### config.mk
export PLATFORM = ihp-sg13g2
export DESIGN_NAME = id_ex_stage_reg
export DESIGN_NICKNAME = d
export VERILOG_FILES = /design/src/rtl/id_ex_stage_reg.sv
export SDC_FILE = /design/constraint.sdc
export NUM_CORES = 1
export LEC_CHECK = 0
export BUFFER_PORTS_ARGS = -buffer_cell sg13g2_buf_4
export CAP_MARGIN = 25
export CORE_UTILIZATION = 42
export CTS_BUF_LIST = sg13g2_buf_8 sg13g2_buf_16
export CTS_CLUSTER_DIAMETER = 60
export DETAILED_ROUTE_END_ITERATION = 6
export PLACE_DENSITY = 0.71
export SLEW_MARGIN = 5
export SYNTH_ARGS = -nofsm -noshare
export SYNTH_HDL_FRONTEND = slang
export SYNTH_SLANG_ARGS = --single-unit
export TNS_END_PERCENT = 30
### constraint.sdc
create_clock -name clk -period 8.8 [get_ports clk]
set_input_delay 0.88 -clock clk [delete_from_list [all_inputs] [get_ports clk]]
set_output_delay 0.88 -clock clk [all_outputs]
set_load 0.01 [all_outputs]
### src/rtl/id_ex_stage_reg.sv
// id_ex_stage_reg: ID/EX pipeline register for a 5-stage MIPS pipeline.
// It extends the 16-bit immediate, latches the operands, addresses and control
// bundle into EX, and applies the WB-to-ID register-file bypass.
// The optional macro IDEX_BUBBLE_CNT_EN adds a saturating bubble counter.
//
// Pipeline control: there is no valid/ready handshake. flush and stall are
// sampled on every rising clock edge, with priority rst > flush > stall > load.
// - flush forces a bubble into EX.
// - stall holds EX. Only a WB write to a held source register may refresh it.
// - Otherwise the ID slot is loaded. An invalid ID slot loads as a bubble.
// A bubble is all-zero, including ex_valid and ex_ctrl.
// All outputs come straight from registers, so there is no input-to-output
// combinational path.
module id_ex_stage_reg #(
  parameter int CTRL_W = 16,
  parameter int DATA_W = 32
) (
  input  logic              clk,
  input  logic              rst,
  input  logic              flush,
  input  logic              stall,
  input  logic              id_valid,
  input  logic [DATA_W-1:0] id_pc_plus4,
  input  logic [15:0]       id_imm,
  input  logic [1:0]        id_ext_op,
  input  logic [DATA_W-1:0] id_rs_data,
  input  logic [DATA_W-1:0] id_rt_data,
  input  logic [4:0]        id_rs,
  input  logic [4:0]        id_rt,
  input  logic [4:0]        id_rd,
  input  logic [CTRL_W-1:0] id_ctrl,
  input  logic              wb_we,
  input  logic [4:0]        wb_addr,
  input  logic [DATA_W-1:0] wb_data,
  output logic              ex_valid,
  output logic [DATA_W-1:0] ex_pc_plus4,
  output logic [DATA_W-1:0] ex_imm32,
  output logic [DATA_W-1:0] ex_rs_data,
  output logic [DATA_W-1:0] ex_rt_data,
  output logic [4:0]        ex_rs,
  output logic [4:0]        ex_rt,
  output logic [4:0]        ex_rd,
  output logic [CTRL_W-1:0] ex_ctrl
`ifdef IDEX_BUBBLE_CNT_EN
  ,
  output logic [31:0]       bubble_cnt
`endif
);

  // The extension and bypass logic below assumes a 32-bit datapath.
  if (DATA_W != 32) begin : g_bad_data_w
    $error("id_ex_stage_reg: DATA_W must be 32");
  end

  logic              r_valid;
  logic [DATA_W-1:0] r_pc_plus4;
  logic [DATA_W-1:0] r_imm32;
  logic [DATA_W-1:0] r_rs_data;
  logic [DATA_W-1:0] r_rt_data;
  logic [4:0]        r_rs;
  logic [4:0]        r_rt;
  logic [4:0]        r_rd;
  logic [CTRL_W-1:0] r_ctrl;

  logic [DATA_W-1:0] w_imm32;
  logic              w_wb_live;
  logic [DATA_W-1:0] w_rs_data;
  logic [DATA_W-1:0] w_rt_data;
  logic              w_hold_rs_hit;
  logic              w_hold_rt_hit;
  logic              w_bubble;

  // Immediate extension selected by the decoded extension mode.
  always_comb begin
    w_imm32 = '0;
    case (id_ext_op)
      2'b00:   w_imm32 = {16'h0000, id_imm};
      2'b01:   w_imm32 = {{16{id_imm[15]}}, id_imm};
      2'b10:   w_imm32 = {id_imm, 16'h0000};
      default: w_imm32 = {27'd0, id_imm[10:6]};
    endcase
  end

  // A WB write to register 0 is never forwarded.
  assign w_wb_live     = wb_we && (wb_addr != 5'd0);
  assign w_rs_data     = (w_wb_live && (wb_addr == id_rs)) ? wb_data : id_rs_data;
  assign w_rt_data     = (w_wb_live && (wb_addr == id_rt)) ? wb_data : id_rt_data;
  assign w_hold_rs_hit = w_wb_live && (wb_addr == r_rs);
  assign w_hold_rt_hit = w_wb_live && (wb_addr == r_rt);

  // A bubble is loaded on a flush, or on a load edge with an empty ID slot.
  assign w_bubble = flush || (!stall && !id_valid);

  // EX slot register: reset, then bubble, then hold with WB refresh, then load.
  always_ff @(posedge clk or posedge rst) begin
    if (rst) begin
      r_valid    <= 1'b0;
      r_pc_plus4 <= '0;
      r_imm32    <= '0;
      r_rs_data  <= '0;
      r_rt_data  <= '0;
      r_rs       <= '0;
      r_rt       <= '0;
      r_rd       <= '0;
      r_ctrl     <= '0;
    end else if (w_bubble) begin
      r_valid    <= 1'b0;
      r_pc_plus4 <= '0;
      r_imm32    <= '0;
      r_rs_data  <= '0;
      r_rt_data  <= '0;
      r_rs       <= '0;
      r_rt       <= '0;
      r_rd       <= '0;
      r_ctrl     <= '0;
    end else if (stall) begin
      // The held instruction still needs to see a result retiring in WB.
      if (w_hold_rs_hit) r_rs_data <= wb_data;
      if (w_hold_rt_hit) r_rt_data <= wb_data;
    end else begin
      r_valid    <= 1'b1;
      r_pc_plus4 <= id_pc_plus4;
      r_imm32    <= w_imm32;
      r_rs_data  <= w_rs_data;
      r_rt_data  <= w_rt_data;
      r_rs       <= id_rs;
      r_rt       <= id_rt;
      r_rd       <= id_rd;
      r_ctrl     <= id_ctrl;
    end
  end

  assign ex_valid    = r_valid;
  assign ex_pc_plus4 = r_pc_plus4;
  assign ex_imm32    = r_imm32;
  assign ex_rs_data  = r_rs_data;
  assign ex_rt_data  = r_rt_data;
  assign ex_rs       = r_rs;
  assign ex_rt       = r_rt;
  assign ex_rd       = r_rd;
  assign ex_ctrl     = r_ctrl;

`ifdef IDEX_BUBBLE_CNT_EN
  logic [31:0] r_bubble_cnt;

  // Saturating count of edges that load a bubble. Stall edges are not counted.
  always_ff @(posedge clk or posedge rst) begin
    if (rst) begin
      r_bubble_cnt <= '0;
    end else if (w_bubble && (r_bubble_cnt != 32'hFFFF_FFFF)) begin
      r_bubble_cnt <= r_bubble_cnt + 32'd1;
    end
  end

  assign bubble_cnt = r_bubble_cnt;
`endif

endmodule

Word-level counts from Yosys, hierarchy flattened
Cells that the tools add are included.

storage, ports and cells
  register bits after elaboration = 160
  bits of input ports = 188
  output and inout port bits = 160
  logic and storage cells = 52

cells by class
  equal/unequal tests = 9
  muxes and demuxes = 23
  reduce and logical (&&, ||, !) cells = 11

operators with widths
  kind                                                                     count
  32-bit 2-to-1 mux                                                        12
  32-bit case mux with 3 select lines                                      1
  16-bit 2-to-1 mux                                                        2
  5-bit 2-to-1 mux                                                         6
  5-bit == test                                                            4
  1-bit logical AND                                                        6
  3-bit by 1-bit inequality test with 1-bit output, second input constant  2
  5-bit nonzero test                                                       1
  2-bit by 1-bit == test with 1-bit output, second input constant          1
  2-bit == test, second input constant                                     1
  1-bit logical NOT                                                        2
  2-bit logical NOT                                                        1
  1-bit 2-to-1 mux                                                         2
  2-bit by 1-bit inequality test with 1-bit output, second input constant  1
  1-bit logical OR                                                         1

Logic depth before layout (Yosys ltp)
Gate-level depths: netlist of the first run.

  depth after elaboration = 6
  mapped depth = 8
  gate-level depth less buffers = 5

Worst setup path after synthesis of the first run
OpenSTA, ideal clock, no wires.

  kind = input port to flip-flop
  start point = input port wb_addr[1]
  end point = register r_rt_data[0], in the netlist ex_rt_data[0]
  setup time = 120 ps
  data arrival time = 1727 ps
  required time = 8680 ps
  setup slack = 6953 ps
  stages on the path = 8
  path buffers = 3
  cell sequence = buf_8 -> xor2_1 -> nor4_1 -> a21o_1 -> buf_8 -> buf_4 -> nand3_1 -> nand3_1

between the ends
  word-level cells in the longest chain between the ends = 6
  elaborated cells on any way between the ends = 10
  classes of those cells = 3 x eq/ne; 3 x mux; 4 x reduce/logical

RTL lines
  item                  line  RTL
  from (decl)           33    input logic [4:0] wb_addr,
  5-bit nonzero test    85    assign w_wb_live = wb_we && (wb_addr != 5'd0);
  1-bit logical AND     85
  1-bit logical AND     87    assign w_rt_data = (w_wb_live && (wb_addr == id_rt)) ? wb_data : id_rt_data;
  32-bit 2-to-1 mux     87
  32-bit 2-to-1 mux     116   end else if (stall) begin
  32-bit 2-to-1 mux     106   end else if (w_bubble) begin
  to (signal assigned)  119   if (w_hold_rt_hit) r_rt_data <= wb_data;
  to (signal assigned)  125   r_rt_data <= w_rt_data;
  to (decl)             59    logic [DATA_W-1:0] r_rt_data;

Parallel ways exist; a longest one is shown, timed or not.
A chain may end at the register's enable or synchronous reset.

Final worst setup path of the first run
  start point = input port stall
  end point = register r_rt_data[6], in the netlist ex_rt_data[6]

between the ends
  word-level cells in the longest chain between the ends = 4
  elaborated cells on any way between the ends = 6
  classes of those cells = 1 x eq/ne; 2 x mux; 3 x reduce/logical

RTL lines
  item                                                                                                    line  RTL
  from (decl)                                                                                             21    input logic stall,
  1-bit logical NOT                                                                                       92    assign w_bubble = flush || (!stall && !id_valid);
  1-bit logical AND                                                                                       92
  1-bit logical OR                                                                                        92
  3-bit by 1-bit inequality test with 1-bit output (no line) / 32-bit 2-to-1 mux (equally long branches)  -

Parallel ways exist; a longest one is shown, timed or not.

==> impl_metrics.ini, run 1 <==
[die]
dieArea_sq_um = 46700
start_util = 0.430
taps = 0
core_sq_um = 32100
rows = 47
chipWidth_um = 216
io-pin-count = 348
die_h_um = 216

[detailed_routing]
first_pass_iters = 4
via_count = 7084
wl_per_cell_um = 32.3
ant_nets = 0
drc = 0
avgViaCountPerCell = 5.95
wl_metal2_mm = 21.5
metal4_length_um = 888
top_layer = Metal4
first_iter_violations = 318
drt_wl_total_mm = 38.4
wl_metal3_mm = 16.1

[clock_tree]
clockBufferDepth = 3
clk_pin_slew_ns = 0.03
clk_latency_ns = 0.37
cts-root-buf = buf_8
cts_buffers = 49
htreeDepth = 5
cts_tree = done
cts_setup_buffers = 0
hold_buffers = 0
clock_sinks = 160
post_cts_resize_count = 0

[synth]
synth.yosys.seq_area_share = 0.569
ys_types = 28
synth.most_common_cell = nand3_1
synth_top_area_share = 0.569
syn_avg_cell_area_sq_um = 18.2
synth-warning-count = 1
yosys_most_used_dff = dfrbpq_1
yosysTopAreaCell = dfrbpq_1
netlist_top_cells_count = nand3_1 (227), dfrbpq_1 (160), inv_1 (95)
synthTopCellsByArea = dfrbpq_1 (57%), nand3_1 (15%), a22oi_1 (7.3%)
syn-num-nets = 946
syn_area_sq_um = 13800
synth_seq_cells = 160
syn_inst = 758

[min_path]
hold_class = register to register
holdPathEnd = ex_imm32[2]$_DFFE_PP0P_
hold_depth = 2
hp-start = ex_imm32[2]$_DFFE_PP0P_

[timing]
finClkSkew_ns = 0.00497
whs_ns = 0.290
drv_fanout = 1
rsz0062_at_grt = false
finalMaxSlewViolations = 0
relSlewSlack = 0.774
fmax_mhz = 428
worstMarginPinSlew_ns = 0.566
finalSetupViolCount = 0
fin_crit_sh = 0.266
post-route-min-period_ns = 2.34
hold_violations = 0
setup_tns_ns = 0

[grt]
grt_usage = 0.108
grt_max_degree = 17
grt.overflow.total = 0
grt_pass1_wl_mm = 57.2
grt_pass1_vias = 7482
antenna_found_initial = 0

[critical_path]
cp_common_cell = buf_1
r2r_cells = 9
slowest_delay_ns = 0.28
crit_family = buffers and inverters
path_class = input pin to register
reg2reg_setup_slack_ns = 7.02
cp-end-kind = register
arrival_ns = 2.58
r2r_start = ex_rt[3]$_DFFE_PP0P_
path_buf_inv = 6
reg2reg_to = ex_rt_data[6]$_DFFE_PP0P_
critPathSlowestCell = nor2_1
start_kind = input pin
crit_chain = buf_4 -> buf_1 -> nand2b_1 -> nor2_1 -> a21o_1 -> buf_1 -> buf_1 -> buf_1 -> buf_1 -> nand3_1 -> nand3_1
cp_max_fo = 8
cp.required_ns = 9.05

[finish]
fin_nets = 1381
drive_gt1_frac = 0.339
area_delta_synth_final_pct = 44.1
antenna_cells = 0
final_area_sq_um = 19900

[pwr]
p_leak_uw = 0.943
power.density_nw_per_um2 = 100
irDropWorstVdd_uv = 2000
power_uw = 1990

[placement]
dpl-instance-area_sq_um = 18400
gp_congestion = 0.584
dpl.hpwl_mm = 31.8
io_buffers = 347

[status]
violations = fanout limit
status = complete, but fails checks

[run]
cap_violations = 0
## cells by family (layout without fill, tap and decap cells)
logic type                after synthesis  after routing  share of synthesized area
and+or+nand+nor                       307            307                      0.198
buffers and inverters                 162            595                      0.126
xor gates and xnor gates               17             17                     0.0179
DFF                                   160            160                      0.569
AOI/OAI and AO/OA                     112            112                     0.0897
## sequential cells by signal (all words and copies together), names as in the netlist
register / cells
ex_rd: 5
ex_rt_data: 32
ex_valid: 1
ex_rt: 5
ex_ctrl: 16
ex_imm32: 32
ex_rs_data: 32
ex_pc_plus4: 32
ex_rs: 5
## tightest hold or removal path, stage by stage, from the launching register on
cell	delay, ns
dfrbpq_1	0.18
nand2_1	0.03
o21ai_1	0.04
## routing by layer
metal	vias to the layer above	global-route usage
Metal5	-	0
Metal4	0	0.000840
Metal3	136	0.161
Metal2	3319	0.283
Metal1	3629	-
## cells in the final DEF (no fill, tap or decap), types with 4 or more instances in the layout
cell / n
a221oi_1: 4
buf_8: 33
buf_1: 104
nand3_1: 227
or2_1: 4
buf_4: 347
nor4_1: 7
o21ai_1: 7
buf_16: 16
nand2_1: 57
a22oi_1: 93
xor2_1: 17
dfrbpq_1: 160
inv_1: 95
## cell type report
class,count,area (sq um)
fill,1626,12200
sequential,160,7840
timing repair buffer,451,5790
multi-input combinational,436,4210
clock buffer,49,1500
inverter,95,517
## worst max path at each step
stage | from | endpoint | cells past startpoint
after floorplan | rst | ex_ctrl[0]$_DFFE_PP0P_ | 1
after global placement | stall | ex_rt_data[7]$_DFFE_PP0P_ | 11
after detailed placement | stall | ex_rt_data[6]$_DFFE_PP0P_ | 11
after CTS | stall | ex_rt_data[6]$_DFFE_PP0P_ | 11
after global routing | stall | ex_rt_data[6]$_DFFE_PP0P_ | 11
final | stall | ex_rt_data[6]$_DFFE_PP0P_ | 11
## where the power goes
part / switching, uW / internal [uW]
logic: 78.7 / 89.8
registers: 12.5 / 1030
clock network: 246 / 539
## metrics by stage
step	std cells	utilization	setup slack, ns
after floorplan	758	-	4.99
after global placement	1142	0.573	6.20
after detailed placement	1142	0.573	6.10
after CTS	1191	0.620	6.48
after global routing	1191	0.620	6.28
final	1191	0.620	6.46
Power figures use the tool's default switching activity.
==> run 2, diff against run 1 <==
--- a/config.mk
+++ b/config.mk
@@ -11,7 +11,7 @@
 export CTS_BUF_LIST = sg13g2_buf_8 sg13g2_buf_16
 export CTS_CLUSTER_DIAMETER = 60
 export DETAILED_ROUTE_END_ITERATION = 6
-export PLACE_DENSITY = 0.71
+export PLACE_DENSITY = 0.74
 export SLEW_MARGIN = 5
 export SYNTH_ARGS = -nofsm -noshare
 export SYNTH_HDL_FRONTEND = slang
==> constraint.sdc (replaced) <==
create_clock -name clk -period 2.1 [get_ports clk]
set_input_delay 0.21 -clock clk [delete_from_list [all_inputs] [get_ports clk]]
set_output_delay 0.21 -clock clk [all_outputs]
set_load 0.01 [all_outputs]
==> run 2 against run 1 <==
Effect of this change:
- the run still ends with fanout limit unresolved
- setup slack lost 5.8 ns
- critical path depth shrank 4
- register-to-register slack lost 6.4 ns
- core utilization grew 2.5 points
- clock skew is essentially flat
- sequential power grew to 4.2 times the previous value
- sequential share of layout area shrank 1.5 points
- first-iteration DRC count grew 36%
==> impl_metrics.ini, run 2 (synthesis gave the netlist of run 1 again) <==
[pwr]
power.density_nw_per_um2 = 407
irDropWorstVdd_uv = 5630
power_uw = 8410
p_leak_uw = 0.917

[clock_tree]
clock_sinks = 160
htreeDepth = 5
post_cts_resize_count = 0
clk_latency_ns = 0.37
clk_pin_slew_ns = 0.02
clockBufferDepth = 3
cts_tree = done
cts_setup_buffers = 0
cts_buffers = 49
cts-root-buf = buf_8

[timing]
relSlewSlack = 0.764
drv_fanout = 1
finalMaxSlewViolations = 0
finClkSkew_ns = 0.00484
setup_tns_ns = 0
worstMarginPinSlew_ns = 0.591
fin_crit_sh = 0.690
whs_ns = 0.0215
rsz0062_at_grt = false
fmax_mhz = 690
post-route-min-period_ns = 1.45
finalSetupViolCount = 0
hold_violations = 0

[critical_path]
cp_max_fo = 8
path_buf_inv = 2
cp.required_ns = 2.35
start_kind = register
path_class = register to register
crit_family = compound AO/OA/AOI/OAI gates
arrival_ns = 1.70
cp-end-kind = register
critPathSlowestCell = a21o_2
crit_chain = or2_1 -> a221oi_1 -> a21o_2 -> buf_1 -> buf_1 -> nand3_1 -> nand3_1
slowest_delay_ns = 0.24

[finish]
antenna_cells = 0
area_delta_synth_final_pct = 49.8
fillCellCount = 1534
multi_input_area_sq_um = 4210
seq_area_sq_um = 7840
final_core_util = 0.644
fin_nets = 1433
drive_gt1_frac = 0.340
layout_common_cells = buf_4 (347), nand3_1 (227), dfrbpq_1 (160)
mostFrequentLayoutCell = buf_4

[detailed_routing]
avgViaCountPerCell = 6.09
first_pass_iters = 4
ant_nets = 0
first_iter_violations = 431
drc = 0
via_count = 7574
drt_wl_total_mm = 40.5
wl_per_cell_um = 32.6

[die]
core_sq_um = 32100
chipWidth_um = 216
die_h_um = 216
taps = 0
start_util = 0.430
dieArea_sq_um = 46700
io-pin-count = 348
rows = 47

[placement]
gp_congestion = 0.583
dpl.hpwl_mm = 32.1
io_buffers = 347

[grt]
grt_max_degree = 17
grt_pass1_vias = 7736
grt.overflow.total = 0
grt_pass1_wl_mm = 59.7
grt_usage = 0.113
antenna_found_initial = 0

[status]
violations = fanout limit
status = complete, but fails checks

[run]
cap_violations = 0

[min_path]
hold_class = input pin to register
run 2: changes by cell type in the layout (fill, tap and decap cells not counted), sizes merged:
cell	before	now
buf	500	515
dlygate4sd3	0	37
run 2: where the power goes:
group / internal [uW] / total [uW] / switching, uW
Combinational: 425 / 774 / 349
Sequential: 4300 / 4350 / 55.6
Clock: 2260 / 3280 / 1030
Total: 6980 / 8410 / 1430
run 2: worst paths after layout:
path                                               from                    endpoint  slack [ns]  cells past startpoint
min in group asynchronous                           rst        ex_rd[0]$_DFFE_PP0P_        0.13                      2
worst min register to register  ex_imm32[2]$_DFFE_PP0P_     ex_imm32[2]$_DFFE_PP0P_        0.29                      2
worst min-delay path                         id_ctrl[2]      ex_ctrl[2]$_DFFE_PP0P_        0.02                      3
max in group asynchronous                           rst  ex_rs_data[27]$_DFFE_PP0P_        1.32                      5
worst max-delay path               ex_rs[3]$_DFFE_PP0P_  ex_rs_data[27]$_DFFE_PP0P_        0.65                      7
worst max register to register     ex_rs[3]$_DFFE_PP0P_  ex_rs_data[27]$_DFFE_PP0P_        0.65                      7
run 2: what timing repair did:
| item | 4_1_cts | 5_1_grt |
|---|---|---|
| hold buffers | 31 | 6 |
| setup endpoints to repair | 0 | 0 |
| endpoints found under the hold margin | 32 | 6 |
run 2: per-stage QoR:
| stage | instances | instance area (sq um) | worst slack, ns |
|---|---|---|---|
| 2_1_floorplan | 758 | 13800 | 0.294 |
| 3_3_place_gp | 1157 | 18500 | 0.501 |
| 5_1_grt | 1243 | 20700 | 0.502 |
| 4_1_cts | 1237 | 20600 | 0.635 |
| 6_report | 1243 | 20700 | 0.650 |
| 3_5_place_dp | 1157 | 18500 | 0.425 |
run 2: worst reg2reg max path, stage by stage, from the launching register on:
cell and delay (ns):
dfrbpq_1 0.21, or2_1 0.12, a221oi_1 0.20, a21o_2 0.24
buf_1 0.18, buf_1 0.19, nand3_1 0.13, nand3_1 0.06
run 2: per-layer routing:
layer	routed length [um]	global-route usage
Metal2	22100	0.294
Metal3	17200	0.169
Metal4	1260	0.00196
Metal5	0	0
run 2: area by class of cell:
cell class | instances | share of cell area
sequential | 160 | 0.379
timing repair buffer | 503 | 0.319
multi-input combinational | 436 | 0.204
clock buffer | 49 | 0.0728
inverter | 95 | 0.0251
==> run 3, diff against run 2 <==
--- a/config.mk
+++ b/config.mk
@@ -11,7 +11,7 @@
 export CTS_BUF_LIST = sg13g2_buf_8 sg13g2_buf_16
 export CTS_CLUSTER_DIAMETER = 60
 export DETAILED_ROUTE_END_ITERATION = 6
-export PLACE_DENSITY = 0.74
+export PLACE_DENSITY = 0.71
 export SLEW_MARGIN = 5
 export SYNTH_ARGS = -nofsm -noshare
 export SYNTH_HDL_FRONTEND = slang
==> constraint.sdc (replaced) <==
create_clock -name clk -period 1.5 [get_ports clk]
set_input_delay 0.15 -clock clk [delete_from_list [all_inputs] [get_ports clk]]
set_output_delay 0.15 -clock clk [all_outputs]
set_load 0.01 [all_outputs]
==> run 3 against run 2 <==
Effect of this change:
- the flow still finishes with violations (fanout limit)
- count of clock-buffer cells in the layout did not move
- cell area grew 12%
- clock power increased by 41%
- setup slack got worse by 0.56 ns
- critical path type is now input pin to register
- highest routed layer is now Metal5
==> impl_metrics.ini, run 3 (synthesis gave the netlist of run 1 again) <==
[detailed_routing]
wl_per_cell_um = 32.9
via_count = 8569
drc = 0
first_pass_iters = 5
first_iter_violations = 698
drt_wl_total_mm = 46.1
ant_nets = 0
avgViaCountPerCell = 6.11

[finish]
final_area_sq_um = 23200
antenna_cells = 0
area_delta_synth_final_pct = 68.4
seq_area_sq_um = 7840
drive_gt1_frac = 0.310
multi_input_area_sq_um = 4220
fin_nets = 1593
fillCellCount = 1287
mostFrequentLayoutCell = buf_4
instances_no_fill = 1403
layout_common_cells = buf_4 (348), nand3_1 (227), dlygate4sd3_1 (178)

[timing]
fmax_mhz = 709
drv_fanout = 1
finClkSkew_ns = 0.00691
relSlewSlack = 0.883
hold_violations = 0
finalMaxSlewViolations = 0
rsz0062_at_grt = false
fin_crit_sh = 0.941
finalSetupViolCount = 0
fin_ws_ns = 0.0887
setup_tns_ns = 0
post-route-min-period_ns = 1.41
worstMarginPinSlew_ns = 0.293

[clock_tree]
cts_buffers = 49
clk_latency_ns = 0.37
clockBufferDepth = 3
clk_pin_slew_ns = 0.03
cts-root-buf = buf_8
htreeDepth = 5
clock_sinks = 160
cts_tree = done

[die]
start_util = 0.430
taps = 0
rows = 47
chipWidth_um = 216
io-pin-count = 348
die_h_um = 216
dieArea_sq_um = 46700
core_sq_um = 32100

[critical_path]
cp.required_ns = 1.74
cp-end-kind = register
startpoint = id_rs[1]
arrival_ns = 1.65
reg2reg_to = ex_rt_data[16]$_DFFE_PP0P_
r2r_start = ex_rt[3]$_DFFE_PP0P_
reg2reg_setup_slack_ns = 0.13
cp_max_fo = 8
start_kind = input pin
r2r_cells = 7
critPathCapture = ex_rs_data[8]$_DFFE_PP0P_
path_class = input pin to register

[grt]
grt_pass1_wl_mm = 67.8
grt_max_degree = 17
grt.overflow.total = 0
antenna_found_initial = 0
grt_pass1_vias = 8686
grt_usage = 0.128

[pwr]
power.density_nw_per_um2 = 521
p_leak_uw = 0.829
swShare = 0.174
pwr-share-clk = 0.382
p_int_uw = 9990
power_uw = 12100
irDropWorstVdd_uv = 20900
netSwitchingPower_uw = 2100
combPwrFrac = 0.114
pwr-share-seq = 0.504

[placement]
place_ws_ns = 0.0938
place_inst = 1176
io_buffers = 347
dpl.hpwl_mm = 32.3
dpl-instance-area_sq_um = 18800
gp_congestion = 0.585

[run]
cap_violations = 0

[min_path]
hold_class = input pin to register

[status]
violations = fanout limit
status = complete, but fails checks
## run 3: cell types whose count changed in the layout (fill, tap and decap cells not counted)
cell,before,now
buf_4,347,348
inv_2,1,0
buf_2,14,18
buf_8,36,42
nor2_2,0,1
inv_4,0,1
nor2_1,2,1
a21o_2,1,2
dlygate4sd3_1,37,178
buf_1,102,110
a21o_1,3,2
## run 3: final cells by class
| cell class | count | share of cell area |
|---|---|---|
| Inverter | 95 | 0.0225 |
| Timing Repair Buffer | 663 | 0.393 |
| Sequential cell | 160 | 0.338 |
| Clock buffer | 49 | 0.0648 |
| Multi-Input combinational cell | 436 | 0.182 |
## run 3: worst max-delay path: stages
cell and delay (ns):
dlygate4sd3_1 0.37, buf_4 0.08, xor2_1 0.09, nor4_1 0.27
a21o_2 0.25, buf_1 0.19, nand3_1 0.15, nand3_1 0.08
## run 3: worst min-delay path by stage
stage	startpoint	to	slack, ns	cells after the start
after floorplan	id_imm[15]	ex_imm32[15]$_DFFE_PP0P_	0.25	2
final	id_ext_op[0]	ex_imm32[25]$_DFFE_PP0P_	0.03	4
after detailed placement	ex_imm32[3]$_DFFE_PP0P_	ex_imm32[3]$_DFFE_PP0P_	0.28	2
after global routing	id_ext_op[0]	ex_imm32[25]$_DFFE_PP0P_	0.02	4
after global placement	ex_imm32[2]$_DFFE_PP0P_	ex_imm32[2]$_DFFE_PP0P_	0.28	2
after CTS	rst	ex_rs[0]$_DFFE_PP0P_	0.0005	2
## run 3: repair_timing
| item | CTS | global route |
|---|---|---|
| setup endpoints to repair | 0 | 11 |
| setup buffers | 0 | 0 |
| resized for setup | 0 | 3 |
| hold buffers | 177 | 1 |
| endpoints found under the hold margin | 160 | 1 |
## run 3: metrics by stage
| stage | hold WS (ns) | utilization |
|---|---|---|
| after floorplan | 0.249 | - |
| after global placement | 0.277 | 0.586 |
| after detailed placement | 0.280 | 0.586 |
| after CTS | 0.000544 | 0.723 |
| after global routing | 0.0197 | 0.724 |
| final | 0.0342 | 0.724 |
## run 3: power groups by stage
stage                     registers [uW]  logic (uW)  clock network [uW]
final                               6100        1380                4620
after global routing                6110        1460                4840
after CTS                           6090        1340                4630
after detailed placement            6130        1040                   0
after global placement              6130        1030                   0
after floorplan                     6160         388                   0
## run 3: routing by layer
layer	vias to the layer above	GRT usage	wire length (um)
Metal5	-	0	13
Metal3	444	0.176	18000
Metal4	2	0.0160	3710
Metal2	4065	0.342	24400
Metal1	4058	-	-
